[config.mk]
export PLATFORM = asap7
export DESIGN_NAME = lcd_char_engine
export DESIGN_NICKNAME = d
export VERILOG_FILES = /design/src/rtl/lcd_char_engine.sv
export SDC_FILE = /design/constraint.sdc
export NUM_CORES = 1
export LEC_CHECK = 0
export ABC_CLOCK_PERIOD_IN_PS = 270
export BUFFER_PORTS_ARGS = -buffer_cell BUFx4_ASAP7_75t_R
export CAP_MARGIN = 30
export CORE_UTILIZATION = 34
export CORNER = BC
export DETAILED_ROUTE_END_ITERATION = 8
export MAX_ROUTING_LAYER = M5
export PLACE_DENSITY_LB_ADDON = 0.2
export SYNTH_ARGS = -nofsm -noshare
export SYNTH_HDL_FRONTEND = slang
export SYNTH_SLANG_ARGS = --single-unit
[constraint.sdc]
# times in ps, capacitances in fF
create_clock -name clk -period 270 [get_ports clk]
set_input_delay 54 -clock clk [delete_from_list [all_inputs] [get_ports clk]]
set_output_delay 54 -clock clk [all_outputs]
set_load 10 [all_outputs]
[src/rtl/lcd_char_engine.sv]
// HD44780 8-bit write engine: power-on wait, init sequence, random-access character writes and clear.
// Optional shadow-RAM write suppression is enabled by defining LCD_SHADOW_CACHE_EN.
module lcd_char_engine #(
    parameter int unsigned CLK_HZ     = 50_000_000,
    parameter int unsigned ROWS       = 2,
    parameter int unsigned COLS       = 16,
    parameter int unsigned T_POWER_US = 20000,
    parameter int unsigned T_SETUP_US = 1,
    parameter int unsigned T_EN_US    = 1,
    parameter int unsigned T_EXEC_US  = 50,
    parameter int unsigned T_CLEAR_US = 2000
) (
    input  logic       clk,
    input  logic       reset_n,
    input  logic       req_valid,
    output logic       req_ready,
    input  logic       req_clr,
    input  logic [1:0] req_row,
    input  logic [5:0] req_col,
    input  logic [7:0] req_char,
    output logic       init_done,
    output logic       err_range,
    output logic [7:0] lcd_data,
    output logic       lcd_rs,
    output logic       lcd_en,
    output logic       lcd_rw,
    output logic       lcd_on,
    output logic       lcd_blon
);

    localparam int unsigned CYC_PER_US = CLK_HZ / 1_000_000;

    // Counter load value for an N-cycle state: floor(cycles), at least one cycle.
    function automatic logic [31:0] load_val(input int unsigned raw);
        return (raw == 0) ? 32'd0 : 32'(raw - 1);
    endfunction

    localparam logic [31:0] LD_POWER = load_val(CYC_PER_US * T_POWER_US);
    localparam logic [31:0] LD_SETUP = load_val(CYC_PER_US * T_SETUP_US);
    localparam logic [31:0] LD_EN    = load_val(CYC_PER_US * T_EN_US);
    localparam logic [31:0] LD_EXEC  = load_val(CYC_PER_US * T_EXEC_US);
    localparam logic [31:0] LD_CLEAR = load_val(CYC_PER_US * T_CLEAR_US);

    typedef enum logic [2:0] {
        PWR_WAIT, INIT_LOAD, IDLE, ADDR, SETUP, EN_HI, EXEC, DONE_OP
    } state_t;

    state_t      state_q, state_d;
    logic [31:0] cnt_q, cnt_d;
    logic [1:0]  init_idx_q, init_idx_d;
    logic        pend_q, pend_d;
    logic [7:0]  pend_data_q, pend_data_d;
    logic [7:0]  addr_cmd_q, addr_cmd_d;
    logic [1:0]  trk_row_q, trk_row_d;
    logic [5:0]  trk_col_q, trk_col_d;
    logic        trk_valid_q, trk_valid_d;
    logic [7:0]  lcd_data_d;
    logic        lcd_rs_d, lcd_en_d, req_ready_d, init_done_d, err_range_d;

    logic        accept;
    logic        in_range;
    logic        trk_hit;
    logic        shadow_hit;
    logic        col_last;
    logic [7:0]  ddram_addr;
    logic [7:0]  init_byte;

    assign lcd_rw   = 1'b0;
    assign lcd_on   = 1'b1;
    assign lcd_blon = 1'b1;

    // Request decode: range check, cursor-tracker hit and DDRAM address.
    always_comb begin
        accept   = req_valid && req_ready;
        in_range = (32'(req_row) < ROWS) && (32'(req_col) < COLS);
        trk_hit  = trk_valid_q && (trk_row_q == req_row) && (trk_col_q == req_col);
        col_last = (32'(req_col) + 32'd1) >= COLS;
        ddram_addr = 8'(req_col);
        if (req_row[0]) ddram_addr = ddram_addr + 8'h40;
        if (req_row[1]) ddram_addr = ddram_addr + 8'(COLS);
    end

    always_comb begin
        case (init_idx_q)
            2'd0:    init_byte = 8'h38;
            2'd1:    init_byte = 8'h0C;
            2'd2:    init_byte = 8'h01;
            default: init_byte = 8'h06;
        endcase
    end

`ifdef LCD_SHADOW_CACHE_EN
    localparam int unsigned CELLS = ROWS * COLS;
    localparam int unsigned IDX_W = (CELLS > 1) ? $clog2(CELLS) : 1;

    logic [7:0]       shadow_q [CELLS];
    logic [IDX_W-1:0] shadow_idx;

    assign shadow_idx = IDX_W'(32'(req_row) * COLS + 32'(req_col));
    assign shadow_hit = in_range && (shadow_q[shadow_idx] == req_char);

    // Mirror of displayed characters; blank is 0x20 after reset and clear.
    always_ff @(posedge clk or negedge reset_n) begin
        if (!reset_n) begin
            for (int unsigned i = 0; i < CELLS; i++) shadow_q[i] <= 8'h20;
        end else if (accept && req_clr) begin
            for (int unsigned i = 0; i < CELLS; i++) shadow_q[i] <= 8'h20;
        end else if (accept && in_range && !shadow_hit) begin
            shadow_q[shadow_idx] <= req_char;
        end
    end
`else
    assign shadow_hit = 1'b0;
`endif

    always_ff @(posedge clk or negedge reset_n) begin
        if (!reset_n) begin
            state_q     <= PWR_WAIT;
            cnt_q       <= LD_POWER;
            init_idx_q  <= 2'd0;
            pend_q      <= 1'b0;
            pend_data_q <= 8'h00;
            addr_cmd_q  <= 8'h00;
            trk_row_q   <= 2'd0;
            trk_col_q   <= 6'd0;
            trk_valid_q <= 1'b0;
            lcd_data    <= 8'h00;
            lcd_rs      <= 1'b0;
            lcd_en      <= 1'b0;
            req_ready   <= 1'b0;
            init_done   <= 1'b0;
            err_range   <= 1'b0;
        end else begin
            state_q     <= state_d;
            cnt_q       <= cnt_d;
            init_idx_q  <= init_idx_d;
            pend_q      <= pend_d;
            pend_data_q <= pend_data_d;
            addr_cmd_q  <= addr_cmd_d;
            trk_row_q   <= trk_row_d;
            trk_col_q   <= trk_col_d;
            trk_valid_q <= trk_valid_d;
            lcd_data    <= lcd_data_d;
            lcd_rs      <= lcd_rs_d;
            lcd_en      <= lcd_en_d;
            req_ready   <= req_ready_d;
            init_done   <= init_done_d;
            err_range   <= err_range_d;
        end
    end

    // Next-state and registered-output logic; bus bytes only change while EN is low.
    always_comb begin
        state_d     = state_q;
        cnt_d       = cnt_q;
        init_idx_d  = init_idx_q;
        pend_d      = pend_q;
        pend_data_d = pend_data_q;
        addr_cmd_d  = addr_cmd_q;
        trk_row_d   = trk_row_q;
        trk_col_d   = trk_col_q;
        trk_valid_d = trk_valid_q;
        lcd_data_d  = lcd_data;
        lcd_rs_d    = lcd_rs;
        lcd_en_d    = 1'b0;
        req_ready_d = 1'b0;
        init_done_d = init_done;
        err_range_d = 1'b0;

        case (state_q)
            PWR_WAIT: begin
                if (cnt_q == 32'd0) state_d = INIT_LOAD;
                else                cnt_d   = cnt_q - 32'd1;
            end
            INIT_LOAD: begin
                lcd_data_d = init_byte;
                lcd_rs_d   = 1'b0;
                cnt_d      = LD_SETUP;
                state_d    = SETUP;
            end
            IDLE: begin
                req_ready_d = init_done;
                if (accept) begin
                    req_ready_d = 1'b0;
                    if (req_clr) begin
                        lcd_data_d  = 8'h01;
                        lcd_rs_d    = 1'b0;
                        pend_d      = 1'b0;
                        cnt_d       = LD_SETUP;
                        state_d     = SETUP;
                        trk_row_d   = 2'd0;
                        trk_col_d   = 6'd0;
                        trk_valid_d = 1'b1;
                    end else if (!in_range) begin
                        err_range_d = 1'b1;
                    end else if (!shadow_hit) begin
                        // Auto-increment does not follow the row map past the last column.
                        pend_data_d = req_char;
                        trk_row_d   = req_row;
                        trk_col_d   = req_col + 6'd1;
                        trk_valid_d = !col_last;
                        if (trk_hit) begin
                            lcd_data_d = req_char;
                            lcd_rs_d   = 1'b1;
                            pend_d     = 1'b0;
                            cnt_d      = LD_SETUP;
                            state_d    = SETUP;
                        end else begin
                            addr_cmd_d = 8'h80 | ddram_addr;
                            pend_d     = 1'b1;
                            state_d    = ADDR;
                        end
                    end
                end
            end
            ADDR: begin
                lcd_data_d = addr_cmd_q;
                lcd_rs_d   = 1'b0;
                cnt_d      = LD_SETUP;
                state_d    = SETUP;
            end
            SETUP: begin
                if (cnt_q == 32'd0) begin
                    lcd_en_d = 1'b1;
                    cnt_d    = LD_EN;
                    state_d  = EN_HI;
                end else begin
                    cnt_d = cnt_q - 32'd1;
                end
            end
            EN_HI: begin
                if (cnt_q == 32'd0) begin
                    cnt_d   = (!lcd_rs && (lcd_data == 8'h01 || lcd_data == 8'h02)) ? LD_CLEAR : LD_EXEC;
                    state_d = EXEC;
                end else begin
                    lcd_en_d = 1'b1;
                    cnt_d    = cnt_q - 32'd1;
                end
            end
            EXEC: begin
                if (cnt_q == 32'd0) state_d = DONE_OP;
                else                cnt_d   = cnt_q - 32'd1;
            end
            DONE_OP: begin
                if (pend_q) begin
                    lcd_data_d = pend_data_q;
                    lcd_rs_d   = 1'b1;
                    pend_d     = 1'b0;
                    cnt_d      = LD_SETUP;
                    state_d    = SETUP;
                end else if (!init_done) begin
                    if (init_idx_q == 2'd3) begin
                        init_done_d = 1'b1;
                        req_ready_d = 1'b1;
                        trk_row_d   = 2'd0;
                        trk_col_d   = 6'd0;
                        trk_valid_d = 1'b1;
                        state_d     = IDLE;
                    end else begin
                        init_idx_d = init_idx_q + 2'd1;
                        state_d    = INIT_LOAD;
                    end
                end else begin
                    req_ready_d = 1'b1;
                    state_d     = IDLE;
                end
            end
            default: state_d = PWR_WAIT;
        endcase
    end

endmodule

[asap7_excerpts/config.mk]
# Some lines of asap7/config.mk
# A value set with ?= is a default, which the design's own settings replace.
export DONT_USE_CELLS          = *x1p*_ASAP7* *xp*_ASAP7*
export DONT_USE_CELLS          += SDF* ICG*
export IO_PLACER_H             ?= M4
export IO_PLACER_V             ?= M5
export PLACE_DENSITY ?= 0.60
export MIN_ROUTING_LAYER       ?= M2
export MIN_CLK_ROUTING_LAYER   ?= M4
export MAX_ROUTING_LAYER       ?= M7
[asap7_excerpts/tech.lef]
# Some lines of asap7/lef/asap7_tech_1x_201209.lef
LAYER M1
  TYPE ROUTING ;
  DIRECTION VERTICAL ;
  PITCH 0.036 ;
  WIDTH 0.018 ;
END M1
LAYER M2
  TYPE ROUTING ;
  DIRECTION HORIZONTAL ;
  WIDTH 0.018 ;
  PITCH 0.045 0.036 ;
END M2
LAYER M3
  TYPE ROUTING ;
  DIRECTION VERTICAL ;
  PITCH 0.036 ;
  WIDTH 0.018 ;
END M3
LAYER M4
  TYPE ROUTING ;
  DIRECTION HORIZONTAL ;
  PITCH 0.048 ;
  WIDTH 0.024 ;
END M4
LAYER M5
  TYPE ROUTING ;
  DIRECTION VERTICAL ;
  PITCH 0.048 ;
  WIDTH 0.024 ;
END M5
LAYER M6
  TYPE ROUTING ;
  DIRECTION HORIZONTAL ;
  PITCH 0.064 ;
  WIDTH 0.032 ;
END M6
LAYER M7
  TYPE ROUTING ;
  DIRECTION VERTICAL ;
  PITCH 0.064 ;
  WIDTH 0.032 ;
  TYPE ROUTING ;
  DIRECTION VERTICAL ;
END M7
# Some lines of asap7/lef/asap7sc7p5t_28_R_1x_220121a.lef
SITE asap7sc7p5t
  CLASS CORE ;
  SIZE 0.054 BY 0.270 ;
END asap7sc7p5t
[asap7_excerpts/setRC.tcl]
# Some lines of asap7/setRC.tcl
# kohm/um and fF/um, for estimates until the routed wires are extracted.
set_layer_rc -layer M2 -resistance 4.62311E-02 -capacitance 1.84542E-01
set_layer_rc -layer M3 -resistance 3.63251E-02 -capacitance 1.53955E-01
set_layer_rc -layer M4 -resistance 2.03083E-02 -capacitance 1.89434E-01
set_layer_rc -layer M5 -resistance 1.93005E-02 -capacitance 1.71593E-01
set_layer_rc -layer M6 -resistance 1.18619E-02 -capacitance 1.76146E-01
set_layer_rc -layer M7 -resistance 1.25311E-02 -capacitance 1.47030E-01
set_wire_rc -signal -resistance 3.23151E-02 -capacitance 1.73323E-01
set_wire_rc -clock -resistance 5.13971E-02 -capacitance 1.44549E-01
[asap7_excerpts/cells.lib]
/* An excerpt, not the whole library; the values are those that the flow read. It holds, for a
   selection of cell families, the type with the most total area after synthesis (run 1). It also
   covers part of the worst setup path after synthesis (run 1). Some of that path's arcs have their
   delay table, with only the index points near the path's slews and loads. Of an arc's conditions,
   only those that set its delay on the path are kept. The other tables are samples, cut to their
   first index points. All files have the units and conditions of the first. Everything else is left
   out. */
/* asap7/lib/NLDM/asap7sc7p5t_AO_RVT_FF_nldm_211120.lib.gz */
library (asap7sc7p5t_AO_RVT_FF_nldm_211120) {
  delay_model : table_lookup;
  capacitive_load_unit (1,ff);
  leakage_power_unit : "1pW";
  time_unit : "1ps";
  voltage_unit : "1V";
  input_threshold_pct_fall : 50;
  input_threshold_pct_rise : 50;
  nom_temperature : 0;
  nom_voltage : 0.77;
  output_threshold_pct_fall : 50;
  output_threshold_pct_rise : 50;
  slew_lower_threshold_pct_fall : 10;
  slew_lower_threshold_pct_rise : 10;
  slew_upper_threshold_pct_fall : 90;
  slew_upper_threshold_pct_rise : 90;
  operating_conditions (PVT_0P77V_0C) {
    process : 1;
    temperature : 0;
    voltage : 0.77;
  }
  lu_table_template (delay_template_7x7_x1) {
    variable_1 : input_net_transition;
    variable_2 : total_output_net_capacitance;
  }
  cell (AOI211x1_ASAP7_75t_R) {
    area : 0.17496;
    pin (Y) {
      direction : output;
      function : "(!A1 * !B * !C) + (!A2 * !B * !C)";
      timing () {
        related_pin : "A2";
        timing_sense : negative_unate;
        timing_type : combinational;
        cell_rise (delay_template_7x7_x1) {
          index_1 ("10, 20, 40");
          index_2 ("2.88, 5.76");
          values ( \
            "18.8018, 29.7402", \
            "20.5633, 31.5111", \
            "23.4006, 34.9345" \
          );
        }
      }
    }
    pin (A1) {
      direction : input;
      capacitance : 0.91577;
    }
    pin (A2) {
      direction : input;
      capacitance : 0.997;
    }
    pin (B) {
      direction : input;
      capacitance : 0.975073;
    }
    pin (C) {
      direction : input;
      capacitance : 1.05968;
    }
  }
  cell (AOI21x1_ASAP7_75t_R) {
    area : 0.11664;
    leakage_power () {
      value : 80.7926;
    }
    pin (Y) {
      direction : output;
      function : "(!A1 * !B) + (!A2 * !B)";
    }
    pin (A1) {
      direction : input;
      capacitance : 1.23979;
    }
    pin (A2) {
      direction : input;
      capacitance : 1.08977;
    }
    pin (B) {
      direction : input;
      capacitance : 1.24162;
    }
  }
}
/* asap7/lib/NLDM/asap7sc7p5t_INVBUF_RVT_FF_nldm_220122.lib.gz */
library (asap7sc7p5t_INVBUF_RVT_FF_nldm_211120) {
  lu_table_template (delay_template_7x7_x1) {
    variable_1 : input_net_transition;
    variable_2 : total_output_net_capacitance;
  }
  cell (BUFx3_ASAP7_75t_R) {
    area : 0.08748;
    pin (Y) {
      direction : output;
      function : "A";
      timing () {
        related_pin : "A";
        timing_sense : positive_unate;
        timing_type : combinational;
        cell_rise (delay_template_7x7_x1) {
          index_1 ("20, 40, 80");
          index_2 ("5.76, 11.52");
          values ( \
            "20.3944, 25.6585", \
            "24.0605, 29.4169", \
            "28.8689, 34.2457" \
          );
        }
      }
    }
    pin (A) {
      direction : input;
      capacitance : 0.693513;
    }
  }
}
/* asap7/lib/NLDM/asap7sc7p5t_SIMPLE_RVT_FF_nldm_211120.lib.gz */
library (asap7sc7p5t_SIMPLE_RVT_FF_nldm_250407) {
  lu_table_template (delay_template_7x7) {
    variable_1 : input_net_transition;
    variable_2 : total_output_net_capacitance;
  }
  cell (AND3x1_ASAP7_75t_R) {
    area : 0.08748;
    cell_leakage_power : 64.4823;
    leakage_power () {
      value : 64.4823;
    }
    pin (Y) {
      direction : output;
      function : "(A * B * C)";
    }
    pin (A) {
      direction : input;
      capacitance : 0.653322;
    }
    pin (B) {
      direction : input;
      capacitance : 0.612447;
    }
    pin (C) {
      direction : input;
      capacitance : 0.645417;
    }
  }
  cell (NAND2x1_ASAP7_75t_R) {
    area : 0.08748;
    cell_leakage_power : 73.0228;
    leakage_power () {
      value : 73.0228;
    }
    pin (Y) {
      direction : output;
      function : "(!A) + (!B)";
      timing () {
        related_pin : "A";
        timing_sense : negative_unate;
        timing_type : combinational;
        cell_fall (delay_template_7x7) {
          index_1 ("5, 10, 20, 40");
          index_2 ("0.72, 1.44");
          values ( \
            "5.66927, 7.16922", \
            "6.52672, 8.19198", \
            "7.63134, 9.55224", \
            "8.94421, 11.3913" \
          );
        }
      }
    }
    pin (A) {
      direction : input;
      capacitance : 1.07898;
    }
    pin (B) {
      direction : input;
      capacitance : 1.08055;
    }
  }
  cell (OR5x1_ASAP7_75t_R) {
    area : 0.11664;
    pin (Y) {
      direction : output;
      function : "(A) + (B) + (C) + (D) + (E)";
      timing () {
        related_pin : "C";
        timing_sense : positive_unate;
        timing_type : combinational;
        cell_fall (delay_template_7x7) {
          index_1 ("5, 10");
          index_2 ("2.88, 5.76");
          values ( \
            "38.0693, 46.563", \
            "39.0094, 47.5047" \
          );
        }
      }
    }
    pin (A) {
      direction : input;
      capacitance : 0.56734;
    }
    pin (B) {
      direction : input;
      capacitance : 0.522478;
    }
    pin (C) {
      direction : input;
      capacitance : 0.520474;
    }
    pin (D) {
      direction : input;
      capacitance : 0.52088;
    }
    pin (E) {
      direction : input;
      capacitance : 0.561649;
    }
  }
  cell (XNOR2x2_ASAP7_75t_R) {
    area : 0.16038;
    pin (Y) {
      direction : output;
      function : "(A * B) + (!A * !B)";
      timing () {
        related_pin : "B";
        timing_sense : negative_unate;
        timing_type : combinational;
        when : "!A";
        cell_fall (delay_template_7x7) {
          index_1 ("10, 20, 40");
          index_2 ("1.44, 2.88");
          values ( \
            "25.7601, 28.3497", \
            "27.6704, 30.2613", \
            "30.3133, 32.8804" \
          );
        }
      }
    }
    pin (A) {
      direction : input;
      capacitance : 1.08224;
    }
    pin (B) {
      direction : input;
      capacitance : 1.01434;
    }
  }
}
/* asap7/lib/NLDM/asap7sc7p5t_SEQ_RVT_FF_nldm_220123.lib */
library (asap7sc7p5t_SEQ_RVT_FF_nldm_220123) {
  power_lut_template (passive_power_template_7x1) {
    variable_1 : input_transition_time;
  }
  cell (DFFASRHQNx1_ASAP7_75t_R) {
    area : 0.37908;
    leakage_power () {
      value : 190.671;
    }
    pin (QN) {
      direction : output;
      function : "IQN";
    }
    pin (CLK) {
      direction : input;
      capacitance : 0.503152;
      internal_power () {
        when : "(!D * !RESETN * !SETN * !QN)";
        rise_power (passive_power_template_7x1) {
          index_1 ("5, 10");
          values ( \
            "0.3345, 0.32966" \
          );
        }
      }
    }
    pin (D) {
      direction : input;
      capacitance : 0.623429;
    }
    pin (RESETN) {
      direction : input;
      capacitance : 0.802909;
    }
    pin (SETN) {
      direction : input;
      capacitance : 1.16446;
    }
    ff (IQN,IQNN) {
      clear : "!SETN";
      clocked_on : "CLK";
      next_state : "!D";
      preset : "!RESETN";
    }
  }
}
Yosys cells after proc, flatten, opt, wreduce, memory -nomap -nowiden
Cells that the tools add are included.
{"block": "word_totals", "register_bits": 76, "inputBits": 20, "output_inout_bits": 16}
{"block": "classes", "addsub": 6, "magnitude_cmp": 3, "eq_ne": 26, "n_mux": 75, "n_bitwise": 5, "reduce_logical": 26}
{"cell": "2-to-1 mux 32 bit", "count": 8}
{"cell": "one-hot mux 32 bit (6 select lines)", "count": 1}
{"cell": "2-to-1 mux 8 bit", "count": 5}
{"cell": "2-to-1 mux 6 bit", "count": 6}
{"cell": "logical NOT 32 bit", "count": 1}
{"cell": "one-hot mux 8 bit (4 select lines)", "count": 1}
{"cell": "subtractor 32 x 1 -> 32 bit, second input constant", "count": 1}
{"cell": "2-to-1 mux 3 bit", "count": 10}
{"cell": "2-to-1 mux 1 bit", "count": 25}
{"cell": "one-hot mux 3 bit (7 select lines)", "count": 1}
{"cell": "!= test 2 bit, second input constant", "count": 10}
{"cell": "AND reduction 5 bit", "count": 4}
{"cell": "one-hot mux 6 bit (3 select lines)", "count": 1}
{"cell": "2-to-1 mux 17 bit", "count": 1}
{"cell": "2-to-1 mux 2 bit", "count": 7}
{"cell": "2-to-1 mux 7 bit", "count": 2}
{"cell": "== test 3 bit, second input constant", "count": 4}
{"cell": "one-hot mux 6 bit (2 select lines)", "count": 1}
{"cell": "AND reduction 6 bit", "count": 2}
{"cell": "== test 8 x 1 -> 1 bit, second input constant", "count": 1}
{"cell": "== test 8 x 2 -> 1 bit, second input constant", "count": 1}
{"cell": "one-hot mux 1 bit (2 select lines)", "count": 4}
{"cell": "AND reduction 4 bit", "count": 2}
{"cell": "adder 6 x 1 -> 7 bit, second input constant", "count": 1}
{"cell": "other kinds (28)", "count": 41}

Longest topological paths before layout
Gate-level depths: netlist (run 1).
{"block": "logic_depth", "ltp_word": 8, "depth_mapped": 8, "mapped_depth_nobuf": 6}

Least setup slack after synthesis (run 1)
Ideal clock, no wire load.
{"block": "synth_path", "kind": "input to register", "start": "input port req_col[0]", "end": "register cnt_q[27]", "setup_time_ps": 15.3, "arrival_time_ps": 235.2, "required_ps": 254.7, "setup_slack_ps": 19.4, "cell_stages": 8, "path_cell_list": "BUFx2 > XNOR2x2 > OR5x1 > AOI211x1 > BUFx3 > BUFx6f > NAND2x1 > AOI22x1"}
{"block": "synth_between", "elab_chain_cells": 4, "word_cells_on_any_way": 7}
{"element": "start: declaration", "line": "19", "source": "input logic [5:0] req_col,"}
{"element": "< comparator 6 x 5 -> 1 bit or == test 6 bit (tied branches)", "line": "75, 76"}
{"element": "logical AND 1 bit (on tied branches)", "line": "75, 76"}
{"element": "!= test 3 bit (no line)"}
{"element": "AND reduction 5 bit (no line) *"}
{"element": "end signal: assignment", "line": "135", "source": "cnt_q <= cnt_d;"}
{"element": "end: declaration", "line": "49", "source": "logic [31:0] cnt_q, cnt_d;"}
Every way passes the cells marked *; elsewhere a longest branch is shown, timed or not.
A chain may end at the register's enable or synchronous reset.

Worst setup path in the final report (run 1)
{"block": "layout_path", "start": "register cnt_q[16]", "end": "register cnt_q[6]"}
{"block": "layout_between", "elab_chain_cells": 3, "word_cells_on_any_way": 6}
{"element": "logical NOT 32 bit *"}
{"element": "2-to-1 mux 32 bit (tied with other cells)", "line": "232", "source": "if (cnt_q == 32'd0) begin"}
{"element": "one-hot mux 32 bit (6 select lines) or AND reduction 5 bit (tied branches)"}
Marks and branches as above.

The excerpt's cells in the synthesized netlist (run 1)
{"cell": "DFFASRHQNx1", "count": 76, "area_um2": 28.810}
{"cell": "AND3x1", "count": 38, "area_um2": 3.324}
{"cell": "AOI21x1", "count": 24, "area_um2": 2.799}
{"cell": "NAND2x1", "count": 32, "area_um2": 2.799}
{"cell": "XNOR2x2", "count": 12, "area_um2": 1.925}
{"cell": "BUFx3", "count": 5, "area_um2": 0.437}
{"cell": "AOI211x1", "count": 2, "area_um2": 0.350}
{"cell": "OR5x1", "count": 2, "area_um2": 0.233}
{"cell": "other types (32)", "count": 290, "area_um2": 28.781}
{"cell": "total", "count": 481, "area_um2": 69.459}

Worst setup path after synthesis (run 1), arc by arc
Ideal clock, no wire load.
{"block": "synth_path_start", "kind": "input to register", "input_arrival_ps": 54.0}
{"cell": "BUFx2", "arc": "A to Y", "edge_in_out": "rise to rise", "in_slew_ps": 0.0, "fanout": 6, "load_fF": 5.48, "cell_delay_ps": 17.3}
{"cell": "XNOR2x2", "arc": "B to Y", "edge_in_out": "rise to fall", "in_slew_ps": 19.1, "fanout": 1, "load_fF": 0.52, "cell_delay_ps": 25.9}
{"cell": "OR5x1", "arc": "C to Y", "edge_in_out": "fall to fall", "in_slew_ps": 6.4, "fanout": 5, "load_fF": 3.79, "cell_delay_ps": 41.0}
{"cell": "AOI211x1", "arc": "A2 to Y", "edge_in_out": "fall to rise", "in_slew_ps": 27.0, "fanout": 7, "load_fF": 5.28, "cell_delay_ps": 30.8}
{"cell": "BUFx3", "arc": "A to Y", "edge_in_out": "rise to rise", "in_slew_ps": 53.6, "fanout": 10, "load_fF": 7.56, "cell_delay_ps": 27.4}
{"cell": "BUFx6f", "arc": "A to Y", "edge_in_out": "rise to rise", "in_slew_ps": 19.2, "fanout": 10, "load_fF": 12.07, "cell_delay_ps": 20.0}
{"cell": "NAND2x1", "arc": "A to Y", "edge_in_out": "rise to fall", "in_slew_ps": 15.7, "fanout": 1, "load_fF": 1.10, "cell_delay_ps": 8.1}
{"cell": "AOI22x1", "arc": "B1 to Y", "edge_in_out": "fall to rise", "in_slew_ps": 12.0, "fanout": 1, "load_fF": 0.62, "cell_delay_ps": 10.8}
{"block": "synth_path_end", "arrival_time_ps": 235.2, "required_ps": 254.7, "setup_slack_ps": 19.4}

==> results of run 1 <==
cells by family (layout without fill, tap and decap cells):
logic type / after synthesis / in the layout
and+or+nand+nor: 179 / 179
AOI/OAI and AO/OA: 134 / 134
DFF: 76 / 76
buffers and inverters: 73 / 134
xor gates and xnor gates: 17 / 17
other: 2 / 79
worst paths after layout:
kind	from	end	slack, ps	cells after the start
setup / recovery	cnt_q[16]$_DFFE_PN1P_	cnt_q[6]$_DFFE_PN0P_	11	7
hold / removal	req_col[0]	trk_col_q[0]$_DFFE_PN0P_	19	2
setup reg to reg	cnt_q[16]$_DFFE_PN1P_	cnt_q[6]$_DFFE_PN0P_	11	7
hold reg to reg	addr_cmd_q[2]$_DFFE_PN0P_	addr_cmd_q[2]$_DFFE_PN0P_	39	1
max in group asynchronous	reset_n	state_q[1]$_DFFE_PN0P_	170	2
min in group asynchronous	reset_n	cnt_q[11]$_DFFE_PN0P_	25	1
cell usage in the layout, fill, tap and decap left out, types with 5 or more instances in the layout:
cell type / netlist / final
OA222x2: 7 / 7
OAI22x1: 9 / 9
DFFASRHQNx1: 76 / 76
NAND2x1: 32 / 32
AND4x1: 21 / 21
OR2x2: 5 / 5
OA21x2: 27 / 27
BUFx3: 5 / 41
AND3x1: 38 / 38
OA211x2: 7 / 7
XNOR2x2: 12 / 12
BUFx4: 0 / 41
AOI21x1: 24 / 24
AOI22x1: 7 / 7
NOR2x1: 25 / 25
AND5x1: 11 / 11
OAI21x1: 12 / 12
OR3x1: 11 / 11
TIEHIx1: 1 / 78
AO21x1: 23 / 23
INVx1: 42 / 42
AND2x2: 24 / 24
per-layer routing:
layer  share of wire [%]  GRT usage (%)  up-vias
M7                     0              -        -
M6                     0              -        0
M5                   2.3          1.529        0
M4                   4.4          1.756       37
M3                    53          14.60      157
M2                    40          14.60     2825
M1                     -              -     1901
registers in the layout, indices dropped and copies added (netlist names):
name         flops
pend_q           1
trk_row_q        2
lcd_rs           1
trk_col_q        6
err_range        1
pend_data_q      8
state_q          3
addr_cmd_q       8
lcd_en           1
req_ready        1
init_idx_q       2
trk_valid_q      1
lcd_data         8
cnt_q           32
init_done        1
cell type report:
cell class,instances,area share (%)
multi-input combinational,330,44.10
sequential,76,34.99
timing repair buffer,76,8.853
tie,79,4.196
tap,104,3.683
inverter,42,2.231
clock buffer,11,1.416
clock inverter,5,0.5312
power breakdown:
group          internal, mW  leakage [nW]  switching (mW)  total (mW)
clock network         0.113          1.21           0.162       0.275
registers             0.320          9.19               0       0.320
logic                0.0218          41.1          0.0360      0.0578
through the flow:
step | instances | util [%] | total power, mW | hold slack [ps] | setup WS [ps]
finish | 723 | 41.14 | 0.6534 | 18.51 | 10.80
global route | 723 | 41.14 | 0.6750 | 15.08 | 4.628
CTS | 723 | 41.14 | 0.6610 | 16.06 | 13.99
detailed placement | 707 | 40.34 | 0.3881 | 38.72 | 7.882
global placement | 707 | 40.34 | 0.3880 | 38.25 | 7.706
floorplan | 558 | - | 0.3616 | 28.21 | 19.45
worst reg2reg max path: stages, from the launching register on:
cell and delay, ps:
DFFASRHQNx1 51, AND5x1 41, AND5x1 45, NAND3x1 19
BUFx3 25, OA31x2 31, AND2x2 22, AOI221x1 12
==> key figures, run 1 <==
Drt
  • Routed wire length: 1.445 mm
  • Wl on M2: 580 um
  • ANT nets after route: 0
  • Vias/cell: 6.805
  • Via count: 4,920
  • Iteration count of the initial detailed-routing pass: 3
  • Iter 0 DRT Violations: 86
  • M4 routed WL: 63 um
  • M3 WL: 767 um
  • Post-DR wirelength/cell: 1.999 um
  • Residual DRC: 0

Clock network
  • Clk pin slew, worst setup/hold paths: 19 ps
  • Max Root-Sink Buffers: 2
  • Num CTS Buffers: 9
  • H-Tree Level Count: 3
  • Post-CTS Hold Buffers: 0
  • CTS tree: built
  • Cts repair resizes: 0
  • Setup Buffers After CTS: 0
  • Root Buffer: BUFx4
  • Sinks on Clock Net: 76
  • Skew-Pair Late Insertion Delay: 49 ps

Min path
  • Hold Path Class: primary input to flip-flop

Synth
  • Largest family of logic cells by synthesized area: simple AND/OR/NAND/NOR gates
  • Count of mapped cells out of synthesis: 481
  • Most used DFF post-synth: DFFASRHQNx1
  • Synth area leaders: DFFASRHQNx1 (41%), AND3x1 (4.8%), AOI21x1 (4.0%)
  • Synth unique cells: 40
  • Register bit total from synthesis: 76
  • Adder-Cell Fraction of Synth Area: 0%
  • Syn Area/Cell: 0.1444 sq um
  • Compound-Gate Fraction of Synth Area: 24.08%
  • Commonest cells post-synth: DFFASRHQNx1 (76), INVx1 (42), AND3x1 (38)
  • Sequential share of the synthesized area: 41.48%
  • Post-synthesis cell area: 69.46 sq um
  • Simple-gate share of the synthesized area: 24.22%
  • Yosys top cell area share: 41.48%
  • Synth async-reset ratio: 100.0%
  • Yosys warning count: 1
  • Cell with the most instances after synthesis: DFFASRHQNx1
  • XOR/XNOR Fraction of Synth Area: 3.988%
  • Leading area contributor after synthesis: DFFASRHQNx1

STA
  • Clk_skew: 3.662 ps
  • Worst-Margin Slew: 145.5 ps
  • Slew headroom: 54.54%
  • Tmin final: 259.2 ps
  • Final Max Tran Viols: 0
  • Final Hold Viols: 0
  • RSZ-0062 raised after global routing: no
  • Max Fclk: 3858 MHz
  • # setup viols final: 0
  • Post-Route Setup TNS: 0 ps
  • Period utilisation layout: 96.00%

Critical path
  • Worst-path cell chain: AND5x1 > AND5x1 > NAND3x1 > BUFx3 > OA31x2 > AND2x2 > AOI221x1
  • CP most frequent cell: AND5x1
  • Peak fanout along the critical path: 11
  • Crit Path Category: flip-flop to flip-flop
  • Crit path required time: 306 ps
  • Startpoint types: flip-flop
  • Top delay family on crit path: simple AND/OR/NAND/NOR gates
  • Slowest stage delay, CP: 51 ps
  • Worst Path Buf+Inv: 1
  • Critical Path End Type: flip-flop
  • Slowest stage cell on the critical path: DFFASRHQNx1
  • WP data arrival: 295 ps

Global routing
  • Grt total ovfl: 0
  • Total track usage: 8.750%
  • Vias in the first global route: 4,621
  • Global-route wire length before repair: 2.307 mm
  • Largest net degree at the start of global routing: 62

Floorplanning
  • Die width: 16.29 um
  • Num rows: 52
  • Die Area: 265.5 sq um
  • Ports: 36
  • Starting Density: 34.70%
  • Core Area: 200.2 sq um
  • Die Ht: 16.29 um

Placed design
  • Placed cell areas: 80.74 sq um
  • IO buf count: 32
  • Post-DP HPWL: 1.084 mm
  • GP Congestion: 0.5989

Cells and area
  • Sequential Area: 28.81 sq um
  • Share of layout cells above drive strength 1: 30.05%
  • Ant diodes: 0
  • Nets: 634
  • Area of the multi-input gates: 36.32 sq um
  • Fillers: 1,010
  • Post-route cell area: 82.35 sq um
  • Area growth, synth to finish: 18.56%

Outcome
  • Status: complete, no violations

Power
  • Max VDD drop: 2.788 mV
  • Power Density: 7935 nW/um^2
  • LEAKAGE: 51.47 nW

Job
  • Max-cap violations: 0
Power figures use the tool's default switching activity.
==> inputs of run 2 (changes only) <==
Settings changed: BUFFER_PORTS_ARGS -buffer_cell BUFx4_ASAP7_75t_R to default, CORE_UTILIZATION 34 to 64, DONT_BUFFER_PORTS from default to 1.
==> key figures, run 2 (synthesized netlist as in run 1, its figures left out) <==
Clock network
  • Sinks on Clock Net: 76
  • Root Buffer: BUFx2
  • CTS tree: built
  • H-Tree Level Count: 3
  • Num CTS Buffers: 9
  • Skew-Pair Late Insertion Delay: 48 ps
  • Clk pin slew, worst setup/hold paths: 28 ps
  • Max Root-Sink Buffers: 2

Power
  • Clk pwr share: 43.9%
  • Switching share of total power: 26.64%
  • Cell internal pwr: 0.4727 mW
  • Net Switching: 0.1716 mW
  • Max VDD drop: 3.800 mV
  • Comb power frac: 6.5%
  • Power Density: 8369 nW/um^2
  • Seq pwr share: 49.6%
  • LEAKAGE: 46.34 nW

Floorplanning
  • Die width: 12.42 um
  • Core Area: 106.4 sq um
  • Starting Density: 65.30%
  • Ports: 36
  • Die Area: 154.2 sq um
  • Die Ht: 12.42 um
  • Num rows: 38

Critical path
  • Slowest stage delay, CP: 52 ps
  • Worst reg2reg path startpoint: state_q[1]$_DFFE_PN0P_
  • Critical Path End Type: flip-flop
  • Worst-path cell chain: INVx1 > AND4x1 > BUFx3 > AOI211x1 > BUFx3 > NAND2x1 > OA21x2
  • Startpoint types: flip-flop
  • Crit path required time: 303 ps
  • Reg-to-reg slack, setup: 10 ps
  • Peak fanout along the critical path: 18
  • WP data arrival: 293 ps
  • CP most frequent cell: BUFx3
  • Top delay family on crit path: buffers and inverters
  • Crit Path Category: flip-flop to flip-flop
  • FF-to-FF path depth: 7
  • Worst flop-to-flop path endpoint: lcd_data[3]$_DFFE_PN0P_
  • Slowest stage cell on the critical path: DFFASRHQNx1
  • Worst Path Buf+Inv: 3

Global routing
  • Global-route wire length before repair: 2.178 mm
  • Total track usage: 14.27%
  • Vias in the first global route: 4,495
  • Grt total ovfl: 0
  • Largest net degree at the start of global routing: 77

Cells and area
  • Share of layout cells above drive strength 1: 24.08%
  • Max FFs per register: 32
  • Area growth, synth to finish: 10.85%
  • Most common cell after layout, fill and taps aside: TIEHIx1
  • Commonest cells after routing, fill and taps aside: TIEHIx1 (78), DFFASRHQNx1 (76), INVx1 (42)
  • Nets: 586
  • Fin util: 72.38%
  • Ant diodes: 0
  • Largest Register: cnt_q

Outcome
  • Status: complete, no violations

STA
  • Slew headroom: 50.58%
  • Clk_skew: 4.745 ps
  • Max Fclk: 3847 MHz
  • Final Hold Viols: 0
  • Worst-Margin Slew: 158.1 ps
  • RSZ-0062 raised after global routing: no
  • Post-Route Setup TNS: 0 ps
  • Period utilisation layout: 96.27%
  • Final Max Tran Viols: 0
  • Tmin final: 259.9 ps
  • # setup viols final: 0
  • Final worst slack: 10.06 ps

Drt
  • Residual DRC: 0
  • Vias/cell: 7.617
  • ANT nets after route: 0
  • Routed wire length: 1.308 mm
  • Via count: 4,913
  • Post-DR wirelength/cell: 2.028 um
  • Iter 0 DRT Violations: 108
  • Iteration count of the initial detailed-routing pass: 5

Placed design
  • Place WS: 5.036 ps
  • Post-DP HPWL: 971.1 um
  • GP Congestion: 0.5655
  • IO buf count: 0

Job
  • Max-cap violations: 0

Min path
  • Hold_sp: req_col[1]
  • Worst hold stages: 2
  • Min-Delay Endpoint: addr_cmd_q[1]$_DFFE_PN0P_
  • Hold Path Class: primary input to flip-flop
## run 2: area by class of cell
| cell class | count | area [sq um] |
|---|---|---|
| Clock buffer | 14 | 1.604 |
| Fill cell | 562 | 29.38 |
| Inverter | 42 | 1.837 |
| Multi-Input combinational cell | 330 | 36.38 |
| Sequential cell | 76 | 28.81 |
| Tap cell | 76 | 2.216 |
| Tie cell | 79 | 3.455 |
| Timing Repair Buffer | 28 | 2.697 |
## run 2: power groups by stage
stage	clock [mW]	sequential [mW]	combinational [mW]
floorplan	0	0.330	0.0315
finish	0.283	0.320	0.0418
global placement	0	0.330	0.0312
CTS	0.284	0.319	0.0414
global route	0.296	0.320	0.0442
detailed placement	0	0.330	0.0314
## run 2: metrics by stage
step	hold WS (ps)	std cells	instance area [sq um]	total power, mW
CTS	3.820	644	76.85	0.6444
finish	3.830	645	77.00	0.6444
detailed placement	39.00	628	74.94	0.3614
floorplan	28.21	558	72.83	0.3616
global placement	38.70	628	74.94	0.3612
global route	0.5307	645	77.00	0.6597
## run 2: worst max path at each step
stage | endpoint | start | slack (ps) | cells past startpoint
4_1_cts | lcd_data[3]$_DFFE_PN0P_ | state_q[1]$_DFFE_PN0P_ | 15 | 7
2_1_floorplan | cnt_q[27]$_DFFE_PN0P_ | req_col[0] | 19 | 8
5_1_grt | lcd_data[3]$_DFFE_PN0P_ | state_q[1]$_DFFE_PN0P_ | 2 | 7
3_5_place_dp | cnt_q[20]$_DFFE_PN0P_ | state_q[1]$_DFFE_PN0P_ | 5 | 7
3_3_place_gp | cnt_q[14]$_DFFE_PN1P_ | req_row[0] | 8 | 7
6_report | lcd_data[3]$_DFFE_PN0P_ | state_q[1]$_DFFE_PN0P_ | 10 | 7
## run 2: metal layers
metal / GRT usage, % / up-vias / wire, um
M4: 3.026 / 39 / 139
M2: 23.96 / 2719 / 436
M6: - / 0 / 0
M1: - / 1805 / -
M3: 23.74 / 350 / 696
M7: - / - / 0
M5: 2.450 / 0 / 36
## run 2: repair_timing
item,in CTS,in global routing
setup buffers,0,1
pin swaps,0,1
hold endpoints to repair,77,0
hold buffers,2,0
setup endpoints to repair,1,1
